[src/rtl/ones_comp_deser.sv]
// ones_comp_deser: receive side of the serial one's-complement link.
// Un-complements an LSB-first framed bit stream, assembles WIDTH-bit words
// and hands them to the consumer over a valid/ready register, flagging any
// completed word that had to be dropped because the previous one was not
// yet taken.
module ones_comp_deser #(
   parameter int WIDTH = 8,
   parameter int CNT_W = 5
) (
   input  logic             clk,
   input  logic             rst,
   input  logic             in_data,
   input  logic             in_valid,
   input  logic             in_sof,
   output logic [WIDTH-1:0] out_word,
   output logic             out_valid,
   input  logic             out_ready,
   output logic             overrun
);

   typedef enum logic {
      IDLE,
      SHIFT
   } state_t;

   state_t           state;
   state_t           state_next;
   logic [CNT_W-1:0] count;
   logic [CNT_W-1:0] count_next;
   logic [WIDTH-1:0] shift_reg;
   logic [WIDTH-1:0] shift_next;
   logic             complete;
   logic [WIDTH-1:0] word_next;
   logic             valid_next;
   logic             overrun_next;

   // Frame tracking: start on in_sof, capture restored bits by index, finish at WIDTH-1
   always_comb begin
      state_next = state;
      count_next = count;
      shift_next = shift_reg;
      complete   = 1'b0;
      if (in_valid) begin
         case (state)
            IDLE: begin
               if (in_sof) begin
                  shift_next    = '0;
                  shift_next[0] = ~in_data;
                  count_next    = CNT_W'(1);
                  state_next    = SHIFT;
               end
            end
            SHIFT: begin
               if (in_sof) begin
                  shift_next    = '0;
                  shift_next[0] = ~in_data;
                  count_next    = CNT_W'(1);
               end else begin
                  for (int i = 0; i < WIDTH; i++) begin
                     if (count == CNT_W'(i)) begin
                        shift_next[i] = ~in_data;
                     end
                  end
                  if (count == CNT_W'(WIDTH - 1)) begin
                     complete   = 1'b1;
                     count_next = '0;
                     state_next = IDLE;
                  end else begin
                     count_next = count + CNT_W'(1);
                  end
               end
            end
            default: begin
               state_next = IDLE;
               count_next = '0;
            end
         endcase
      end
   end

   // Output register: load when free or being emptied, otherwise drop and flag overrun
   always_comb begin
      word_next    = out_word;
      valid_next   = out_valid;
      overrun_next = 1'b0;
      if (complete) begin
         if (!out_valid || out_ready) begin
            word_next  = shift_next;
            valid_next = 1'b1;
         end else begin
            overrun_next = 1'b1;
         end
      end else if (out_valid && out_ready) begin
         valid_next = 1'b0;
      end
   end

   // State and data registers, cleared asynchronously by the active-low reset
   always_ff @(posedge clk or negedge rst) begin
      if (!rst) begin
         state     <= IDLE;
         count     <= '0;
         shift_reg <= '0;
         out_word  <= '0;
         out_valid <= 1'b0;
         overrun   <= 1'b0;
      end else begin
         state     <= state_next;
         count     <= count_next;
         shift_reg <= shift_next;
         out_word  <= word_next;
         out_valid <= valid_next;
         overrun   <= overrun_next;
      end
   end

endmodule

[config.mk]
export PLATFORM = ihp-sg13g2
export DESIGN_NAME = ones_comp_deser
export DESIGN_NICKNAME = d
export VERILOG_FILES = /design/src/rtl/ones_comp_deser.sv
export SDC_FILE = /design/constraint.sdc
export NUM_CORES = 1
export LEC_CHECK = 0
export CAP_MARGIN = 20
export CORE_AREA = 18 18 81 84
export DETAILED_ROUTE_END_ITERATION = 10
export DIE_AREA = 0 0 99 102
export DONT_BUFFER_PORTS = 1
export PLACE_DENSITY = 0.7
export SLEW_MARGIN = 30
export SYNTH_ARGS = -nofsm -noshare
export SYNTH_HDL_FRONTEND = slang
export SYNTH_SLANG_ARGS = --single-unit
[constraint.sdc]
create_clock -name clk -period 1.3 [get_ports clk]
set_input_delay 0.065 -clock clk [delete_from_list [all_inputs] [get_ports clk]]
set_output_delay 0.065 -clock clk [all_outputs]
set_load 0.02 [all_outputs]
; ---- After elaboration in Yosys (flattened, before gate mapping)
; Index checks and enable logic that the tools add are counted.
[word_totals]
register_bits = 24
input_bits = 6
output_inout_bits = 10
word_cells = 55
[classes]
add_sub_neg = 1
eq_ne = 9
muxes = 29
bitwise = 2
n_reduce_logical = 8
[op_table]
columns = op, n
row1 = two-way mux 8 bit, 3
row2 = equality test 5 x 3 -> 1 bit (second input constant), 4
row3 = two-way mux 1 bit, 20
row4 = one-hot mux 8 bit (2 select lines), 1
row5 = two-way mux 5 bit, 3
row6 = equality test 5 x 2 -> 1 bit (second input constant), 2
row7 = one-hot mux 5 bit (2 select lines), 1
row8 = AND reduction 2 bit, 3
row9 = adder 5 x 1 -> 5 bit (second input constant), 1
row10 = equality test 5 x 1 -> 1 bit (second input constant), 1
row11 = zero test 5 bit, 1
row12 = inequality test 2 x 1 -> 1 bit (second input constant), 1
row13 = inequality test 2 bit (second input constant), 1
row14 = inverter 1 bit, 2
row15 = one-hot mux 1 bit (2 select lines), 1
row16 = nonzero test 2 bit, 1
row17 = logical AND 1 bit, 1
row18 = zero test 1 bit, 1
row19 = logical OR 1 bit, 1

; ---- Longest topological paths before layout
; Gate-level depths: netlist of the first run.
[logic_depth]
ltp_word = 7
mapped_depth = 7
ltp_nobuf = 4

; ---- Least setup slack after synthesis of the first run
; OpenSTA, ideal clock, no wires.
[synth_timing]
path_kind = register to register
startpoint = register state
endpoint = register out_word[0]
setup_ns = 0.119
arrival_time_ns = 0.889
required_time_ns = 1.181
setup_slack_ns = 0.292
stages_incl_launch_ff = 7
n_path_buf = 2
period_less_slack_ns = 1.008
path_cell_list = dfrbpq_1 > and2_1 > nand4_1 > buf_4 > nand2b_1 > buf_4 > mux2_1
[synth_via]
elab_chain_len = 3
elab_cells_between_ends = 6
classes_between = mux (4) / bitwise (1) / reduce/logical (1)
[synth_lines]
columns = element, line
row1 = from (decl), 26  ; state_t state;
row2 = from (signal assigned), 108  ; state <= state_next;
row3 = inverter 1 bit or two-way mux 1 bit (tied branches), n/a
row4 = one-hot mux 8 bit (2 select lines) or two-way mux 1 bit (tied branches), "44, 43"
row5 = two-way mux 8 bit or AND reduction 2 bit (tied branches), n/a
row6 = to (signal assigned), 111  ; out_word <= word_next;
row7 = to (decl), 15  ; output logic [WIDTH-1:0] out_word,
; Several ways; a longest one is shown, not always the timed one.
; A chain may end at the register's enable or synchronous reset.

; ---- Worst setup path in the final report of the first run
[layout_timing]
startpoint = register state
endpoint = register out_word[5]
; Same word-level chain as after synthesis.

==> metrics.md, run 1 <==
| Metric | Value |
|---|---|
| Outcome | `finished clean` |
| Worst reg2reg path startpoint | `state$_DFFE_PN0P_` |
| Initial core utilization | `0.537` |
| Number of DRC markers after the initial detailed-route iteration | `123` |
| Number of buffers on the longest clock path | `2` |
| Total global routing overflow | `0` |
| Gp weighted congestion | `0.449` |
| Final net count | `143` |
| Final ANT Viol Nets | `0` |
| Maximum Capacitance Violations | `0` |
| Vertical die dimension | `102 um` |
| Critical Path End Type | `flip-flop` |
| Primary FF master, synth | `dfrbpq_1` |
| Max-fanout violation count | `0` |
| Min cycle time layout | `1120 ps` |
| Hold Startpoint | `in_valid` |
| Antenna diode count | `0` |
| Length of routed wiring on Metal2 | `1.78 mm` |
| # port buffers | `0` |
| First drt pass iteration count | `4` |
| Tot GR Track Use | `0.0481` |
| Maximum clock skew at final layout | `10.2 ps` |
| Yosys warns | `1` |
| Share of the clock period used by the worst path after layout | `0.860` |
| Clock slew at reported path FFs | `70 ps` |
| Final Max Tran Viols | `0` |
| Fraction of final layout cells with drive strength greater than 1 | `0.0519` |
| Mapped Nets | `129` |
| DP HPWL | `2.27 mm` |
| Crit path DAT | `1200 ps` |
| Final-layout setup total negative slack | `0 ps` |
| Largest incremental delay on the critical path | `270 ps` |
| Layout overhead on the synthesized area | `5.73%` |
| Tapcell Cnt | `0` |
| Final hold vios | `0` |
| Cell accounting for the most synthesized area | `dfrbpq_1` |
| Initial antenna violation count | `0` |
| Routed wl Metal3 | `1.55 mm` |
| Startpoint type of the worst setup path | `flip-flop` |
| Pleak | `118 nW` |
| Number of levels the H-tree was split into | `2` |
| Post-layout total power | `0.00164 W` |
| Transition at the pin with the smallest max-transition slack | `233 ps` |
| CTS Buf Count | `5` |
| CTS tree | `done` |
| Row count | `17` |
| Die area | `10100 sq um` |
| Worst slew slack as a fraction of its limit | `0.907` |
| Part of the Yosys area used for sequential elements | `0.546` |
| Clock latency on the worst-skew pair | `200 ps` |
| Via count of the first global-routing pass | `869` |
| Cell chain of the critical path | `and2_1, nand4_1, nand2b_2, mux2_1` |
| Total number of clock tree sinks | `24` |
| Number of cells produced by synthesis | `123` |
| Netlist cell types | `22` |
| Fmax | `0.894 GHz` |
| CTS Root Cell | `buf_2` |
| Worst ir drop on vdd | `3.60 mV` |
| Standard cell with the maximum stage delay on the critical path | `dfrbpq_1` |
| Largest net degree at the start of global routing | `25` |
| I/O pin count | `16` |
| Class of the worst hold path | `in -> reg` |
| DR vias | `903` |
| Endpoint required time on the critical path | `1380 ps` |
| Metal4 Wirelength | `71 um` |
| Mapped cell area | `2150 sq um` |
| Horizontal extent of the die | `99 um` |
| First-pass GRT wire length | `5.18 mm` |
| Via density per instance | `6.69` |
| Start point of the critical path | `state$_DFFE_PN0P_` |
| Largest cells by area after synthesis | `dfrbpq_1, o21ai_1, mux2_1` |
| Final routed wirelength across all metal layers | `3.40 mm` |
| Critical path start-end classification | `reg -> reg` |
| Share of the synthesized area in the top cell type | `0.546` |
| Post CTS Setup Buffer Count | `0` |
| DRC Markers | `0` |
| Synth Register Bits | `24` |
| Final setup fails | `0` |
| Post-synthesis average cell area | `17.5 sq um` |
| Pwr Density | `719 nW/um^2` |
| RSZ-0062 raised after global routing | `false` |
| Average wire length per cell after detail routing | `25.2 um` |
| Highest fanout seen on the critical path | `8` |
| Area inside the core boundary | `4010 sq um` |
==> layout make-up <==
type | instances | area, sq um
inverter | 10 | 54.4
multi-input combinational | 83 | 851
fill | 218 | 1730
clock buffer | 5 | 45.4
timing repair buffer | 13 | 149
sequential | 24 | 1180
==> report_power, final <==
| part | switching, W | internal [W] | total, W |
|---|---|---|---|
| sequential | 0.0000755 | 0.00114 | 0.00122 |
| combinational | 0.000101 | 0.000100 | 0.000201 |
| clock | 0.000141 | 0.0000769 | 0.000218 |
==> metrics by stage <==
stage | utilization | cells | hold WS, ps | worst slack [ps] | area (sq um)
floorplan | - | 123 | 162 | 292 | 2150
detailed placement | 0.521 | 119 | 157 | 149 | 2090
CTS | 0.549 | 128 | 0.273 | 125 | 2200
global placement | 0.521 | 119 | 155 | 221 | 2090
finish | 0.567 | 135 | 7.83 | 181 | 2280
global route | 0.567 | 135 | 4.19 | 82.7 | 2280
==> what timing repair did <==
item	in CTS	in global routing
gates resized for setup	0	1
endpoints found under the setup margin	0	1
hold endpoints to repair	31	1
hold buffers	4	2
==> cells in the final DEF (no fill, tap or decap) <==
cell type,instances
o21ai_1,24
dfrbpq_1,24
nand2_1,10
mux2_1,10
inv_1,10
buf_1,7
dlygate4sd3_1,6
nand2b_1,5
nor4_1,5
buf_2,5
nor2_1,4
and2_1,4
nand3_1,4
nor2b_1,3
nand4_1,3
a21oi_1,3
nor3_1,2
a22oi_1,2
or2_1,1
nor2b_2,1
nand2b_2,1
and4_1,1
==> cells in the mapped netlist, types with 3 or more instances <==
master	instances
nor4_1	5
nor2_1	4
nor2b_1	3
dfrbpq_1	24
nand2b_1	6
nand3_1	4
mux2_1	10
o21ai_1	24
a21oi_1	3
inv_1	10
nand4_1	3
nand2_1	10
and2_1	4
==> final timing paths <==
path,slack (ps),end,depth (start not counted)
worst min register to register,300,shift_reg[1]$_DFF_PN0_,2
worst max register to register,180,out_word[5]$_DFFE_PN0P_,4
worst min-delay path,8,count[3]$_DFFE_PN0P_,3
worst max-delay path,180,out_word[5]$_DFFE_PN0P_,4
min in group asynchronous,600,shift_reg[0]$_DFF_PN0_,3
max in group asynchronous,550,out_word[0]$_DFFE_PN0P_,3
==> metal layers <==
metal	vias to the layer above	track usage	share of wire
Metal5	-	0	0
Metal4	0	0	0.021
Metal3	20	0.0795	0.46
Metal2	415	0.116	0.52
Metal1	468	-	-
==> worst max-delay path: cells and delay by family (launching register included) <==
| kind | cells | cell delay (ps) |
|---|---|---|
| mux | 1 | 170 |
| simple gates | 3 | 560 |
| flops | 1 | 270 |
==> cells by family (layout without fill, tap and decap cells) <==
logic type,count (synthesis),count (layout),synth area share
AOI/OAI and AO/OA,29,29,0.124
muxes,10,10,0.0843
buffers and inverters,16,28,0.0607
and+or+nand+nor,44,44,0.185
DFF,24,24,0.546
No activity file was read; power rests on OpenSTA's default activity.
==> run 2, diff against run 1 <==
--- a/config.mk
+++ b/config.mk
@@ -11,6 +11,7 @@
 export DIE_AREA = 0 0 99 102
 export DONT_BUFFER_PORTS = 1
 export PLACE_DENSITY = 0.7
+export REMOVE_ABC_BUFFERS = 1
 export SLEW_MARGIN = 30
 export SYNTH_ARGS = -nofsm -noshare
 export SYNTH_HDL_FRONTEND = slang
==> run 2 against run 1 <==
Clock power increased by 2%. Sequential share of layout area increased by 1.1 points. Sequential power about the same. Core utilization decreased by 1.1 points. Final area decreased by 2.0%. Via count unchanged. First-iteration DRC count decreased by 29%.
==> metrics.md, run 2 (synthesized netlist as in run 1, its figures left out) <==
| Metric | Value |
|---|---|
| Minimum setup slack in the final design | `111 ps (-70.8 ps)` |
| Final Max Tran Viols | `0 (unchanged)` |
| Initial antenna violation count | `0 (unchanged)` |
| First drt pass iteration count | `4 (unchanged)` |
| Hold Startpoint | `in_valid` |
| # port buffers | `0 (unchanged)` |
| Number of buffers on the longest clock path | `2 (unchanged)` |
| Post CTS Setup Buffer Count | `0 (unchanged)` |
| Number of DRC markers after the initial detailed-route iteration | `87 (-29%)` |
| Startpoint type of the worst setup path | `flip-flop` |
| CTS tree | `done` |
| DRC Markers | `0 (unchanged)` |
| Terminus of the critical flop-to-flop path | `out_word[5]$_DFFE_PN0P_` |
| Tot GR Track Use | `0.0515 (+0.00344)` |
| Final routed wirelength across all metal layers | `3.50 mm (+3.0%)` |
| Number of levels the H-tree was split into | `2 (unchanged)` |
| First-pass GRT wire length | `5.44 mm (+4.9%)` |
| Total number of clock tree sinks | `24 (unchanged)` |
| Largest net degree at the start of global routing | `25 (unchanged)` |
| Crit path DAT | `1270 ps (+70 ps)` |
| RSZ-0062 raised after global routing | `false` |
| Start point of the critical path | `state$_DFFE_PN0P_` |
| Clock slew at reported path FFs | `70 ps (about the same)` |
| Critical path endpoint | `out_word[5]$_DFFE_PN0P_` |
| Final net count | `140 (-2.1%)` |
| Worst slew slack as a fraction of its limit | `0.899 (-0.00792)` |
| Via count of the first global-routing pass | `847 (-2.5%)` |
| Row count | `17 (unchanged)` |
| Outcome | `finished clean` |
| Worst hold path depth | `2 (-1)` |
| I/O pin count | `16 (unchanged)` |
| Final setup fails | `0 (unchanged)` |
| Highest fanout seen on the critical path | `8 (unchanged)` |
| Die area | `10100 sq um (unchanged)` |
| Endpoint required time on the critical path | `1380 ps (about the same)` |
| Final ANT Viol Nets | `0 (unchanged)` |
| Pwr Density | `735 nW/um^2 (+2.2%)` |
| Vertical die dimension | `102 um (unchanged)` |
| Final-layout setup total negative slack | `0 ps (unchanged)` |
| CTS Buf Count | `5 (unchanged)` |
| Final hold vios | `0 (unchanged)` |
| Internal reg-to-reg setup slack | `110 ps (-70 ps)` |
| Number of fill cells in the layout | `222 (+1.8%)` |
| Critical path start-end classification | `reg -> reg` |
| Layout overhead on the synthesized area | `3.63%` |
| Antenna diode count | `0 (unchanged)` |
| Horizontal extent of the die | `99 um (unchanged)` |
| Maximum clock skew at final layout | `10.2 ps (-0.0767 ps)` |
| Most used cells in the layout excluding fill and tap cells | `o21ai_1, dfrbpq_1, nand2_1, mux2_1, inv_1` |
| Fraction of final layout cells with drive strength greater than 1 | `0.0455 (-0.00640)` |
| Gates resized, CTS repair | `0 (unchanged)` |
| Fmax | `0.841 GHz (-6.0%)` |
| Worst reg2reg path startpoint | `state$_DFFE_PN0P_` |
| Pre-CTS WS | `138 ps (-10.6 ps)` |
| Clock latency on the worst-skew pair | `200 ps (about the same)` |
| Gp weighted congestion | `0.454 (+1.1%)` |
| Tapcell Cnt | `0 (unchanged)` |
| Worst ir drop on vdd | `3.49 mV (-2.9%)` |
| DR vias | `903 (unchanged)` |
| Finished Core Util | `0.556 (-0.0113)` |
| Critical Path End Type | `flip-flop` |
| Via density per instance | `6.84 (+2.3%)` |
| Initial core utilization | `0.537 (unchanged)` |
| Share of the clock period used by the worst path after layout | `0.915 (+0.0544)` |
| Class of the worst hold path | `in -> reg` |
| Maximum Capacitance Violations | `0 (unchanged)` |
| Max-fanout violation count | `0 (unchanged)` |
| Pleak | `120 nW (+1.6%)` |
| Min cycle time layout | `1190 ps (+70.8 ps)` |
| Number of cells traversed by the worst register-to-register path | `4 (unchanged)` |
| Average wire length per cell after detail routing | `26.5 um (+5.3%)` |
| DP HPWL | `2.40 mm (+5.4%)` |
| Number of buffers inserted by hold repair at cts | `3 (-1)` |
| CTS Root Cell | `buf_2` |
| Area inside the core boundary | `4010 sq um (unchanged)` |
| Total global routing overflow | `0 (unchanged)` |
| Transition at the pin with the smallest max-transition slack | `252 ps (+19.9 ps)` |
run 2: changes by cell type in the layout (fill, tap and decap cells not counted):
cell	delta
nand2b_1	+1
buf_1	-1
nand2b_2	-1
dlygate4sd3_1	-2
run 2: worst min-delay path by stage:
| stage | to |
|---|---|
| finish | state$_DFFE_PN0P_ |
| global route | overrun$_DFF_PN0_ |
| CTS | state$_DFFE_PN0P_ |
| detailed placement | shift_reg[3]$_DFF_PN0_ |
| global placement | shift_reg[6]$_DFF_PN0_ |
| floorplan | shift_reg[1]$_DFF_PN0_ |
run 2: layout make-up:
class                   instances  area [sq um]  share of cell area
clock buffers                   5          45.4              0.0203
inverters                      10          54.4              0.0244
multi-input cells              83           846               0.379
flip-flops and latches         24          1180               0.527
repair buffers                 10           109              0.0488
run 2: critical path: stages (launching register included):
cell and delay (ps):
dfrbpq_1 270, and2_1 170, nand4_1 150, nand2b_1 280
mux2_1 190
run 2: report_power, final:
group | switching [W] | internal, W
logic | 0.000102 | 0.0000962
clock network | 0.000146 | 0.0000770
registers | 0.0000771 | 0.00114
run 2: through the flow:
stage	area, sq um	power, W	cells	hold slack (ps)
3_5_place_dp	2090	0.00141	119	160
3_3_place_gp	2090	0.00141	119	158
6_report	2230	0.00164	132	8.35
4_1_cts	2180	0.00164	127	7.44
5_1_grt	2230	0.00171	132	0.0771
2_1_floorplan	2080	0.00137	117	146
run 2: metal layers:
metal   part of all wire  vias up  global-route usage  wire length, um
Metal1                 -      461                   -                -
Metal2              0.53      411               0.134             1860
Metal3              0.44       31              0.0777             1540
Metal4             0.031        0                   0              109
Metal5                 0        -                   0                0
